**config.mk**
```make
export PLATFORM = ihp-sg13g2
export DESIGN_NAME = udp_ip_tx_framer
export DESIGN_NICKNAME = d
export VERILOG_FILES = /design/src/rtl/udp_ip_tx_framer.sv
export SDC_FILE = /design/constraint.sdc
export NUM_CORES = 1
export LEC_CHECK = 0
export CORE_MARGIN = 20
export CORE_UTILIZATION = 50
export CTS_CLUSTER_DIAMETER = 80
export CTS_CLUSTER_SIZE = 5
export DETAILED_ROUTE_END_ITERATION = 10
export DONT_BUFFER_PORTS = 1
export GPL_TIMING_DRIVEN = 0
export HOLD_SLACK_MARGIN = 0.06
export PLACE_DENSITY = 0.68
export SKIP_CTS_REPAIR_TIMING = 1
export SYNTH_ARGS = -nofsm -noshare
export SYNTH_HDL_FRONTEND = slang
export SYNTH_SLANG_ARGS = --single-unit
```
**constraint.sdc**
```tcl
create_clock -name clk -period 4.05 [get_ports clk]
set_clock_uncertainty 0.2 [all_clocks]
set_input_delay 0.405 -clock clk [delete_from_list [all_inputs] [get_ports clk]]
set_output_delay 0.405 -clock clk [all_outputs]
set_load 0.02 [all_outputs]
```
**src/rtl/udp_ip_tx_framer.sv**
```systemverilog
// rtl/udp_ip_tx_framer.sv - UDP datagram framer feeding the IP transmit path
module udp_ip_tx_framer #(
  parameter logic [7:0] IP_TTL  = 8'd64,
  parameter logic [5:0] IP_DSCP = 6'd0,
  parameter logic [1:0] IP_ECN  = 2'd0
) (
  input  logic        clk,
  input  logic        rst_n,
  input  logic        s_udp_hdr_valid,
  output logic        s_udp_hdr_ready,
  input  logic [31:0] s_udp_source_ip,
  input  logic [31:0] s_udp_dest_ip,
  input  logic [15:0] s_udp_source_port,
  input  logic [15:0] s_udp_dest_port,
  input  logic [15:0] s_udp_payload_len,
  input  logic [7:0]  s_udp_payload_axis_tdata,
  input  logic        s_udp_payload_axis_tvalid,
  output logic        s_udp_payload_axis_tready,
  input  logic        s_udp_payload_axis_tlast,
  input  logic        s_udp_payload_axis_tuser,
  output logic        m_ip_hdr_valid,
  input  logic        m_ip_hdr_ready,
  output logic [5:0]  m_ip_dscp,
  output logic [1:0]  m_ip_ecn,
  output logic [7:0]  m_ip_ttl,
  output logic [7:0]  m_ip_protocol,
  output logic [15:0] m_ip_length,
  output logic [31:0] m_ip_source_ip,
  output logic [31:0] m_ip_dest_ip,
  output logic [7:0]  m_ip_payload_axis_tdata,
  output logic        m_ip_payload_axis_tvalid,
  input  logic        m_ip_payload_axis_tready,
  output logic        m_ip_payload_axis_tlast,
  output logic        m_ip_payload_axis_tuser,
  output logic        busy,
  output logic        error_early_termination,
  output logic        error_oversize
);

  localparam logic [15:0] MAX_LEN = 16'd65507;

  typedef enum logic [2:0] {IDLE, IP_HDR, UDP_HDR, PAYLOAD, DRAIN} state_t;

  state_t      state, state_next;
  logic [2:0]  hdr_idx;
  logic [15:0] count, payload_len, udp_len, src_port, dst_port;
  logic [7:0]  hdr_byte;
  logic        last_count, accept, oversize_set, early_set, hdr_xfer, pay_xfer;

  assign last_count     = (count == payload_len - 16'd1);
  assign busy           = (state != IDLE);
  assign m_ip_hdr_valid = (state == IP_HDR);
  assign m_ip_protocol  = 8'd17;
  assign m_ip_ttl       = IP_TTL;
  assign m_ip_dscp      = IP_DSCP;
  assign m_ip_ecn       = IP_ECN;

  // Header bytes come from latched fields indexed by a register, so they only move on transfer.
  always_comb begin
    case (hdr_idx)
      3'd0:    hdr_byte = src_port[15:8];
      3'd1:    hdr_byte = src_port[7:0];
      3'd2:    hdr_byte = dst_port[15:8];
      3'd3:    hdr_byte = dst_port[7:0];
      3'd4:    hdr_byte = udp_len[15:8];
      3'd5:    hdr_byte = udp_len[7:0];
      default: hdr_byte = 8'h00;
    endcase
  end

  always_comb begin
    state_next                = state;
    s_udp_hdr_ready           = 1'b0;
    s_udp_payload_axis_tready = 1'b0;
    m_ip_payload_axis_tdata   = 8'h00;
    m_ip_payload_axis_tvalid  = 1'b0;
    m_ip_payload_axis_tlast   = 1'b0;
    m_ip_payload_axis_tuser   = 1'b0;
    accept                    = 1'b0;
    oversize_set              = 1'b0;
    early_set                 = 1'b0;
    hdr_xfer                  = 1'b0;
    pay_xfer                  = 1'b0;
    case (state)
      IDLE: begin
        s_udp_hdr_ready = 1'b1;
        if (s_udp_hdr_valid) begin
          if (s_udp_payload_len > MAX_LEN) begin
            oversize_set = 1'b1;
          end else begin
            accept     = 1'b1;
            state_next = IP_HDR;
          end
        end
      end
      IP_HDR: begin
        if (m_ip_hdr_ready) state_next = UDP_HDR;
      end
      UDP_HDR: begin
        m_ip_payload_axis_tdata  = hdr_byte;
        m_ip_payload_axis_tvalid = 1'b1;
        m_ip_payload_axis_tlast  = (hdr_idx == 3'd7) && (payload_len == 16'd0);
        if (m_ip_payload_axis_tready) begin
          hdr_xfer = 1'b1;
          if (hdr_idx == 3'd7) state_next = (payload_len == 16'd0) ? IDLE : PAYLOAD;
        end
      end
      PAYLOAD: begin
        m_ip_payload_axis_tdata   = s_udp_payload_axis_tdata;
        m_ip_payload_axis_tvalid  = s_udp_payload_axis_tvalid;
        s_udp_payload_axis_tready = m_ip_payload_axis_tready;
        m_ip_payload_axis_tlast   = s_udp_payload_axis_tlast || last_count;
        // A length mismatch in either direction marks the final beat bad.
        m_ip_payload_axis_tuser   = s_udp_payload_axis_tuser ||
                                    (s_udp_payload_axis_tlast != last_count);
        if (s_udp_payload_axis_tvalid && m_ip_payload_axis_tready) begin
          pay_xfer = 1'b1;
          if (s_udp_payload_axis_tlast) begin
            early_set  = !last_count;
            state_next = IDLE;
          end else if (last_count) begin
            early_set  = 1'b1;
            state_next = DRAIN;
          end
        end
      end
      DRAIN: begin
        s_udp_payload_axis_tready = 1'b1;
        if (s_udp_payload_axis_tvalid && s_udp_payload_axis_tlast) state_next = IDLE;
      end
      default: state_next = IDLE;
    endcase
  end

  always_ff @(posedge clk or negedge rst_n) begin
    if (!rst_n) state <= IDLE;
    else        state <= state_next;
  end

  always_ff @(posedge clk or negedge rst_n) begin
    if (!rst_n) begin
      error_oversize          <= 1'b0;
      error_early_termination <= 1'b0;
      m_ip_length             <= 16'd0;
      m_ip_source_ip          <= 32'd0;
      m_ip_dest_ip            <= 32'd0;
      src_port                <= 16'd0;
      dst_port                <= 16'd0;
      udp_len                 <= 16'd0;
      payload_len             <= 16'd0;
      hdr_idx                 <= 3'd0;
      count                   <= 16'd0;
    end else begin
      error_oversize          <= oversize_set;
      error_early_termination <= early_set;
      if (accept) begin
        m_ip_length    <= s_udp_payload_len + 16'd28;
        udp_len        <= s_udp_payload_len + 16'd8;
        payload_len    <= s_udp_payload_len;
        m_ip_source_ip <= s_udp_source_ip;
        m_ip_dest_ip   <= s_udp_dest_ip;
        src_port       <= s_udp_source_port;
        dst_port       <= s_udp_dest_port;
      end
      if (state == IP_HDR)  hdr_idx <= 3'd0;
      else if (hdr_xfer)    hdr_idx <= hdr_idx + 3'd1;
      if (state == UDP_HDR) count <= 16'd0;
      else if (pay_xfer)    count <= count + 16'd1;
    end
  end

endmodule

```
[Word level (Yosys, flattened, before mapping)]
Index checks and enable logic that the tools add are counted.
Word-level totals
  bits in registers: 168
  input port bits: 128
Cells by class
  $add $sub $neg: 5
  $lt $le $gt $ge: 1
  equal/unequal tests: 20
  muxes and demuxes: 36
  reduce and logical (&&, ||, !) cells: 13
Operators by type and width (count)
  8-bit case mux with 6 select lines: 1
  3-bit 2-to-1 mux: 11
  16-bit 2-to-1 mux: 2
  16-bit by 1-bit adder with 16-bit output (second input constant): 1
  16-bit by 4-bit adder with 16-bit output (second input constant): 1
  16-bit by 5-bit adder with 16-bit output (second input constant): 1
  16-bit == test: 1
  16-bit > comparator (second input constant): 1
  16-bit zero test: 1
  1-bit 2-to-1 mux: 16
  8-bit case mux with 2 select lines: 1
  16-bit by 1-bit subtractor with 16-bit output (second input constant): 1
  3-bit case mux with 5 select lines: 1
  3-bit by 2-bit == test with 1-bit output (second input constant): 4
  3-bit == test (second input constant): 4
  2-bit != test (second input constant): 6
  8-bit AND reduction: 1
  3-bit by 1-bit == test with 1-bit output (second input constant): 2
  3-bit zero test: 2
  1-bit case mux with 2 select lines: 3
  2-bit nonzero test: 2
  3-bit by 1-bit adder with 3-bit output (second input constant): 1
  1-bit logical AND: 3
  3-bit != test (second input constant): 1
  6 further kinds: 7

[Logic depth before layout (Yosys ltp)]
Gate-level depths: netlist (run 1).
  depth in word-level cells: 6
  depth in mapped cells: 11
  mapped depth without buffers: 7

[Worst setup path after synthesis (run 1)]
Ideal clock, no wire load.
  path kind: register to output
  start point: reg payload_len[5]
  end point: out m_ip_payload_axis_tuser
  data arrival time: 1525 ps
  required time: 3445 ps
  slack: 1920 ps
  cell stages (with the launch flop): 9
  path buffers: 1
  path through: dfrbpq_1 buf_8 nor4_1 nand4_1 xnor2_1 nor4_1 nand4_1 and2_1 nor4_1
On the way
  word-level cells in the longest chain between the ends: 5
RTL lines
  start: declaration: line 46  | logic [15:0] count, payload_len, udp_len, src_port, dst_port;
  start signal: assignment: line 159  | payload_len <= s_udp_payload_len;
  16-bit by 1-bit subtractor with 16-bit output: line 50  | assign last_count = (count == payload_len - 16'd1);
  16-bit == test: line 50
  1-bit != test: line 115  | (s_udp_payload_axis_tlast != last_count);
  1-bit logical OR: line 114  | m_ip_payload_axis_tuser = s_udp_payload_axis_tuser ||
  1-bit 2-to-1 mux: line 84  | case (state)
  end: declaration: line 34  | output logic m_ip_payload_axis_tuser,
Every way passes these cells.

[Worst setup path after layout (run 1)]
  start point: reg state[0]
  end point: reg src_port[13]
On the way
  word-level cells in the longest chain between the ends: 2
RTL lines
  start: declaration: line 44  | state_t state, state_next;
  start signal: assignment: line 137  | else state <= state_next;
  3-bit zero test: line 84
  1-bit 2-to-1 mux: line 84
  end signal: assignment: line 162  | src_port <= s_udp_source_port;
  end: declaration: line 46
Every way passes these cells.
A chain may end at the register's enable or synchronous reset.

==> flow_summary.yaml, run 1 <==
sta:
  post-route-period-util_pct: 73.4
  drv_slew: 0
  period_needed_ns: 2.97
  hold_viol: 80
  fin_setup_tns_ns: 0
  timing.fmax_mhz: 336
  relSlewSlack_pct: 73.5
  rsz0062_at_grt: "no"
  holdWs_ns: -0.0239
  setup_viol: 0
  drv_fanout: 2
  tightest_slew_ns: 0.664
placed_design:
  portBuffers: 0
  hpwlAfterDp_um: 24100
  gp_congestion: 0.638
  dpl.cell_count: 781
  placed_area_um2: 15000
die:
  die_area_um2: 44600
  ios: 249
  placeableCoreArea_um2: 28400
  rows: 44
  start_util_pct: 51.5
  fp.dieW_um: 211
  die_y_um: 211
  taps: 0
yosys:
  ys_types: 34
  syn_avg_cell_area_um2: 19.9
  synth.most_common_cell: "dfrbpq_1"
  synth_top_area_share_pct: 54.5
  ys_warn_count: 1
  synthCells: 735
  netlist_area_um2: 14600
  synth_commonest_cells: "163 x dfrbpq_1, 129 x mux2_1, 51 x buf_1, 51 x nand2_1, 46 x nor2_1"
  ys_seq_area_share_pct: 54.5
  synth_area_leaders: "dfrbpq_1 55%, mux2_1 16%, xnor2_1 3.5%, buf_1 2.5%, nand2_1 2.5%"
  yosys.area.top_type: "dfrbpq_1"
  synthFlopType: "dfrbpq_1"
  ys_ff_latch: 163
cts:
  cts_sinks: 163
  clock_latency_ns: 0.37
  htreeDepth: 5
  clockRootBuffer: "buf_8"
  cts_tree: "done"
  path_clk_slew_ns: 0.03
  clockBufferDepth: 3
  numCtsBuffers: 49
routing:
  vias: 6197
  ant_nets: 0
  firstDrtPassIters: 4
  routed_wl_um: 34100
  vias_per_cell: 6.55
  drtIter0Drc: 391
  routedWlPerCell_um: 36.0
  drc_errors: 0
cells_and_area:
  areaGrowthSynthToFinish_pct: 25.1
  nNetsFinal: 1073
  num_antenna_cells: 0
  layout-drive-gt1-share_pct: 9.20
  final_cell_area_um2: 18300
  instances_no_fill: 946
  utilization_pct: 64.5
run_status:
  failed_checks: "hold timing, fanout limit"
  outcome: "finished, violations left"
setup_path:
  cp-end-kind: "flop"
  path_class: "flop to flop"
  crit_arrival_ns: 3.02
  startpoint_type: "flop"
  crit_path_max_fanout: 8
  cp.required_ns: 4.10
grt:
  grt_pass1_wl_um: 45200
  antenna_found_initial: 0
  grt.overflow.total: 0
  grt_usage_pct: 9.07
  grt_pass1_vias: 5840
  grt_max_degree: 164
power:
  power_mw: 6.88
  power_leakage_nw: 799
  powerDensity_nw_per_um2: 375
  peakVddDrop_mv: 5.88
worst_hold_path:
  worst_hold_path_type: "input pin to asynchronous set/reset pin"
flow_run:
  cap_violations: 0
worst paths after layout:
check,start,end,slack [ns],cells after the start
min in group clk,s_udp_payload_len[2],m_ip_length[4],0.07,3
hold / removal,rst_n,dst_port[2],-0.02,0
max in group asynchronous,rst_n,m_ip_dest_ip[3],3.21,1
setup reg to reg,state[0],src_port[13],1.08,12
hold reg to reg,udp_len[3],udp_len[3],0.09,2
setup / recovery,state[0],src_port[13],1.08,12
layout make-up:
class	instances	area, um2
tie cells	24	174
repair buffers	137	2000
multi-input cells	458	5730
clock inverters	3	16.3
clock buffers	49	1500
fillers	1259	10100
plain buffers	83	766
flip-flops and latches	163	7990
inverters	29	158
cells in the final DEF (no fill, tap or decap), types with 2 or more instances in the layout:
cell	count
a21o_1	3
a21oi_1	14
a221oi_1	9
a22oi_1	17
and2_1	7
and4_1	4
buf_1	80
buf_16	17
buf_2	21
buf_4	6
buf_8	38
dfrbpq_1	163
dlygate4sd3_1	107
inv_1	32
mux2_1	129
mux4_1	2
nand2_1	51
nand2b_1	7
nand3_1	15
nand3b_1	6
nand4_1	10
nor2_1	46
nor2b_1	6
nor3_1	16
nor4_1	12
nor4_2	2
o21ai_1	38
or2_1	5
tiehi	3
tielo	21
xnor2_1	35
xor2_1	20
critical path, cell delays in order, from the launching register on:
cell	delay [ns]
dfrbpq_1	0.16
buf_2	0.07
buf_1	0.13
nor3_1	0.45
nand2_1	0.32
nor2_1	0.11
buf_4	0.13
buf_1	0.26
buf_8	0.15
buf_1	0.20
buf_4	0.18
buf_1	0.25
mux2_1	0.23
per-layer routing:
metal	part of all wire [%]	track usage (%)	vias up	routed length, um
Metal1	-	-	3037	-
Metal2	52	21.5	3020	17800
Metal3	45	15.4	138	15500
Metal4	2.5	0.0992	2	838
Metal5	0.021	0	-	7
cells by family (layout without fill, tap and decap cells):
| family | count (synthesis) | count (layout) | synth area share (%) |
|---|---|---|---|
| AOI/OAI and AO/OA | 81 | 81 | 5.63 |
| xor gates and xnor gates | 55 | 55 | 5.45 |
| buffers and inverters | 112 | 301 | 6.30 |
| DFF | 163 | 163 | 54.5 |
| muxes | 131 | 131 | 16.5 |
| other | 2 | 24 | 0.0991 |
| and+or+nand+nor | 191 | 191 | 11.5 |
registers in the layout, summed over array words and instances, names as in the netlist:
signal                   flops
error_early_termination      1
count                       16
hdr_idx                      3
m_ip_source_ip              32
m_ip_dest_ip                32
m_ip_length                 16
payload_len                 14
udp_len                     13
src_port                    16
dst_port                    16
state                        3
error_oversize               1
metrics by stage:
stage               hold WS (ns)  setup WS (ns)
floorplan                 0.0621           1.92
CTS                      -0.0797           1.05
detailed placement        0.0787           1.01
global route              0.0665          0.877
finish                   -0.0239           1.08
global placement          0.0770           1.58
where the power goes:
part           internal [mW]  switching [mW]  total, mW
sequential              3.15           0.563       3.71
combinational          0.779           0.679       1.46
clock                   1.17           0.538       1.71
total                   5.10            1.78       6.88
Power figures use the tool's default switching activity.
==> inputs of run 2 (changes only) <==
Settings changed: ABC_AREA set to 1, PLACE_DENSITY 0.68 to 0.71.
Clock period 4.05 ns to 2.47 ns, I/O delays scaled along.
==> run 2 against run 1 <==
Against the previous run:
- critical path type is now input pin to flop
- critical endpoint is now m_ip_length[13]
- largest cell class unchanged
- count of clock-buffer cells in the layout did not move
- die area down 1.8%
- sequential power is 65% higher
- the flow finishes with violations (fanout limit, setup timing)
- via count increased by 2.4%
- combinational power grew 72%
- worst hold slack improved by 0.11 ns
- sequential cell count stayed put
- area after synthesis shrank 2.2%
- design area is 1.4% higher
- highest routed layer unchanged
==> flow_summary.yaml, run 2 <==
worst_hold_path:
  whs_path_depth: 6
  worstHoldStart: "s_udp_payload_len[2]"
  min_to: "m_ip_length[7]"
  worst_hold_path_type: "input pin to flop"
setup_path:
  cp-end-kind: "flop"
  crit_arrival_ns: 2.65
  rr_worst_depth: 18
  max_stage_delay_ns: 0.38
  path_class: "input pin to flop"
  startpoint_type: "input pin"
  r2r-end: "count[14]"
  r2r_start: "state[1]"
  crit_path_max_fanout: 8
  crit_path_top_delay_cell: "dlygate4sd3_1"
  cp.required_ns: 2.49
  rrSetupSlack_ns: -0.10
  critical_path.cell_chain: "dlygate4sd3_1 -> inv_1 -> nor3_2 -> nand2_2 -> nor2_2 -> nand2_2 -> nor2_1 -> inv_1 -> nor2_1 -> inv_1 -> nor2_1 -> inv_1 -> nor2_2 -> nand2_2 -> nand2_2 -> buf_8 -> buf_8 -> buf_1 -> buf_4 -> buf_2 -> nand2_1 -> o21ai_1"
routing:
  drc_errors: 0
  vias_per_cell: 6.28
  firstDrtPassIters: 4
  ant_nets: 0
  route.metal4.wl_um: 1110
  vias: 6344
  routedWlPerCell_um: 34.7
  routed_wl_um: 35000
  wirelength_metal2_um: 18800
  drtIter0Drc: 308
  topRoutingLayerUsed: "Metal5"
  dr_wl_metal3_um: 15100
die:
  start_util_pct: 51.0
  fp.dieW_um: 209
  placeableCoreArea_um2: 28100
  die_y_um: 209
  rows: 44
  die_area_um2: 43800
  taps: 0
  ios: 249
placed_design:
  pre_cts_ws_ns: -0.604
  gp_congestion: 0.627
  hpwlAfterDp_um: 24600
  dpl.cell_count: 810
  placed_area_um2: 14600
  portBuffers: 0
sta:
  period_needed_ns: 2.63
  fin_setup_tns_ns: -7.58
  relSlewSlack_pct: 73.6
  hold_viol: 0
  setup_viol: 86
  setup_slack_ns: -0.164
  drv_fanout: 4
  timing.fmax_mhz: 380
  tightest_slew_ns: 0.661
  holdWs_ns: 0.0859
  post-route-period-util_pct: 107
  rsz0062_at_grt: "yes"
  drv_slew: 0
grt:
  grt.overflow.total: 0
  grt_pass1_vias: 5765
  grt_pass1_wl_um: 45800
  grt_usage_pct: 9.41
  grt_max_degree: 164
  antenna_found_initial: 0
cells_and_area:
  final_common_cell: "dfrbpq_1"
  nNetsFinal: 1137
  areaGrowthSynthToFinish_pct: 29.8
  layout-drive-gt1-share_pct: 13.0
  final_cell_area_um2: 18600
  instances_no_fill: 1010
  fill_cells: 1223
  num_antenna_cells: 0
  utilization_pct: 66.2
  final_cell_mix: "160 x dfrbpq_1, 131 x dlygate4sd3_1, 96 x nand2_1, 96 x mux2_1, 67 x inv_1"
  reg_top3: "m_ip_dest_ip (32), m_ip_source_ip (32)"
run_status:
  failed_checks: "fanout limit, setup timing"
  outcome: "finished, violations left"
yosys:
  yosys.area.top_type: "dfrbpq_1"
  synth_commonest_cells: "163 x dfrbpq_1, 102 x nand2_1, 96 x mux2_1, 65 x inv_1, 55 x nor2_1"
  synth_top_area_share_pct: 55.8
  syn_avg_cell_area_um2: 18.7
  ys_ff_latch: 163
  synthCells: 767
  ys_types: 33
  ys_seq_area_share_pct: 55.8
  ys_warn_count: 1
  synth.most_common_cell: "dfrbpq_1"
  synth_area_leaders: "dfrbpq_1 56%, mux2_1 12%, nand2_1 5.2%, nor2_1 2.8%, o21ai_1 2.7%"
  netlist_area_um2: 14300
  synthFlopType: "dfrbpq_1"
cts:
  numCtsBuffers: 49
  cts_tree: "done"
  path_clk_slew_ns: 0.02
  clockRootBuffer: "buf_8"
  cts_sinks: 163
  clock_latency_ns: 0.37
  htreeDepth: 5
  clockBufferDepth: 3
power:
  power_leakage_nw: 774
  power_mw: 11.4
  peakVddDrop_mv: 4.74
  powerDensity_nw_per_um2: 614
flow_run:
  cap_violations: 0
run 2: cell types whose count changed in the layout (fill, tap and decap cells not counted), sizes merged, moves of 10 or more:
cell and change:
nor3 +19, inv +38, nor2 +14, mux2 -33
xnor2 -10, dlygate4sd3 +24, xor2 -16, buf -20
nand2 +61, nor4 -11
run 2: how the worst max path moves through the flow:
stage / from / endpoint
floorplan: m_ip_length[1] / m_ip_payload_axis_tuser
global placement: s_udp_payload_len[3] / src_port[11]
detailed placement: s_udp_payload_len[3] / src_port[13]
CTS: payload_len[2] / m_ip_payload_axis_tuser
global route: m_ip_length[0] / m_ip_payload_axis_tuser
finish: s_udp_payload_len[5] / m_ip_length[13]
run 2: kinds of logic (layout without fill, tap and decap cells):
group	after synthesis	count (layout)	synth area share (%)
multiplexers	96	96	12.2
AND/OR/NAND/NOR	257	257	15.1
flip-flops	163	163	55.8
XOR/XNOR	29	29	2.94
other	2	24	0.101
buffers and inverters	122	343	7.17
AO/OA/AOI/OAI	98	98	6.73
run 2: power by group:
group | internal, mW | switching, mW | total, mW
clock network | 1.92 | 0.874 | 2.80
logic | 1.29 | 1.22 | 2.51
registers | 5.18 | 0.933 | 6.11
total | 8.39 | 3.02 | 11.4
run 2: final cells by class:
type / count / area [um2] / share of cell area, %
plain buffers: 55 / 659 / 3.54
clock buffers: 49 / 1500 / 8.09
flip-flops and latches: 163 / 7990 / 43.0
tie cells: 24 / 174 / 0.937
repair buffers: 169 / 2520 / 13.5
clock inverters: 3 / 16.3 / 0.0878
inverters: 67 / 370 / 1.99
multi-input cells: 480 / 5360 / 28.8
run 2: worst max-delay path, delay by kind of cell:
kind,cells,cell delay [ns]
compound gates,1,0.08
simple gates,11,1.00
buf+inv,10,1.31
run 2: layer usage:
metal   vias to the layer above  GRT usage [%]
Metal5                        -              0
Metal4                        2              0
Metal3                      168           15.1
Metal2                     3044           23.5
Metal1                     3130              -
==> inputs of run 3 (changes only) <==
Settings changed: ABC_AREA 1 to unset.
==> run 3 against run 2 <==
Against the previous run:
- the run ends with hold timing, fanout limit unresolved
- sequential share of layout area decreased by 0.53 points
- count of clock-buffer cells in the layout unchanged
- global-route usage decreased by 0.082 points
- combinational power decreased by 6%
- core utilization increased by 0.11 points
- critical path depth decreased by 13
- maximum frequency increased by 13%
- final cell count decreased by 2.6%
- largest power group unchanged
- highest routed layer is now Metal4
==> flow_summary.yaml, run 3 (same netlist as run 1, synthesis figures left out) <==
run_status:
  outcome: "finished, violations left"
  failed_checks: "hold timing, fanout limit"
sta:
  relSlewSlack_pct: 73.8
  holdWs_ns: -0.210
  drv_slew: 0
  setup_viol: 0
  post-route-period-util_pct: 94.7
  hold_viol: 163
  fin_setup_tns_ns: 0
  rsz0062_at_grt: "yes"
  tightest_slew_ns: 0.657
  drv_fanout: 1
  timing.fmax_mhz: 427
  period_needed_ns: 2.34
grt:
  grt.overflow.total: 0
  grt_pass1_wl_um: 46000
  grt_pass1_vias: 5833
  grt_usage_pct: 9.32
  antenna_found_initial: 0
  grt_max_degree: 164
setup_path:
  cp-end-kind: "primary output"
  startpoint_type: "flop"
  crit_path_max_fanout: 4
  path_common_cell: "nand4_1"
  crit_arrival_ns: 1.89
  cp.required_ns: 2.02
  rrSetupSlack_ns: 0.17
  crit_path_top_delay_cell: "o21ai_1"
  critical_path.cell_chain: "buf_8 -> nor4_2 -> nand4_1 -> xnor2_1 -> nor4_1 -> nand4_1 -> buf_2 -> or2_1 -> o21ai_1"
  path_class: "flop to primary output"
  max_stage_delay_ns: 0.26
die:
  taps: 0
  ios: 249
  start_util_pct: 51.5
  fp.dieW_um: 211
  rows: 44
  die_area_um2: 44600
  placeableCoreArea_um2: 28400
  die_y_um: 211
routing:
  drtIter0Drc: 354
  drc_errors: 0
  vias_per_cell: 6.43
  routedWlPerCell_um: 36.2
  vias: 6327
  firstDrtPassIters: 5
  routed_wl_um: 35600
  ant_nets: 0
cts:
  clockRootBuffer: "buf_8"
  clock_latency_ns: 0.37
  path_clk_slew_ns: 0.03
  cts_tree: "done"
  cts_sinks: 163
  numCtsBuffers: 49
  htreeDepth: 5
  clockBufferDepth: 3
cells_and_area:
  reg_top3: "m_ip_dest_ip (32), m_ip_source_ip (32)"
  final_common_cell: "dfrbpq_1"
  areaGrowthSynthToFinish_pct: 28.5
  nNetsFinal: 1111
  num_antenna_cells: 0
  layout-drive-gt1-share_pct: 9.76
  final_cell_mix: "158 x dfrbpq_1, 136 x dlygate4sd3_1, 129 x mux2_1, 90 x buf_1, 50 x nand2_1"
  final_cell_area_um2: 18800
placed_design:
  gp_congestion: 0.630
  hpwlAfterDp_um: 24600
  placed_area_um2: 15000
  portBuffers: 0
power:
  power_mw: 11.3
  power_leakage_nw: 782
  powerDensity_nw_per_um2: 601
  peakVddDrop_mv: 5.87
worst_hold_path:
  worst_hold_path_type: "input pin to asynchronous set/reset pin"
flow_run:
  cap_violations: 0
run 3: cell types whose count changed in the layout (fill, tap and decap cells not counted), moves of 10 or more:
cell / before / now
buf_1: 56 / 90
buf_2: 14 / 26
buf_8: 45 / 35
inv_1: 67 / 32
mux2_1: 96 / 129
nand2_1: 96 / 50
nand2_2: 16 / 1
nor2_2: 11 / 1
nor3_1: 29 / 15
xnor2_1: 25 / 35
xor2_1: 4 / 20
run 3: path summary, 6_finish.rpt:
kind,endpoint,depth (start not counted),startpoint
worst min register to register,udp_len[3],2,udp_len[3]
max in group asynchronous,error_oversize,0,rst_n
worst max-delay path,m_ip_payload_axis_tlast,9,payload_len[6]
min in group clk,m_ip_length[13],6,s_udp_payload_len[8]
worst max register to register,src_port[13],12,state[0]
worst min-delay path,m_ip_dest_ip[20],0,rst_n
run 3: critical path, delay by kind of cell, from the launching register on:
family	cells	cell delay, ns
DFF	1	0.19
xor gates and xnor gates	1	0.15
and+or+nand+nor	5	0.75
buffers and inverters	2	0.19
AOI/OAI and AO/OA	1	0.26
run 3: per-stage QoR:
step	std cells	util [%]	setup slack, ns
3_3_place_gp	757	52.1	0.191
3_5_place_dp	782	52.7	-0.664
2_1_floorplan	757	-	0.498
4_1_cts	834	58.1	-0.680
6_report	984	66.3	0.130
5_1_grt	984	66.3	-0.0143
run 3: final cells by class:
type,instances,area [um2]
Tie cell,24,174
Sequential cell,163,7990
Inverter,29,158
Clock inverter,3,16.3
Buffer,78,666
Clock buffer,49,1500
Multi-Input combinational cell,458,5770
Timing Repair Buffer,180,2550
Fill cell,1198,9590
run 3: metal layers:
metal | global-route usage (%) | up-vias | wire length (um)
Metal2 | 22.3 | 3018 | 18300
Metal3 | 15.6 | 187 | 16200
Metal4 | 0.0893 | 0 | 1140
Metal5 | 0 | - | 0
Metal1 | - | 3122 | -
run 3: report_power, final:
part	switching [mW]	internal, mW
Combinational	1.09	1.28
Sequential	0.973	5.17
Clock	0.878	1.92
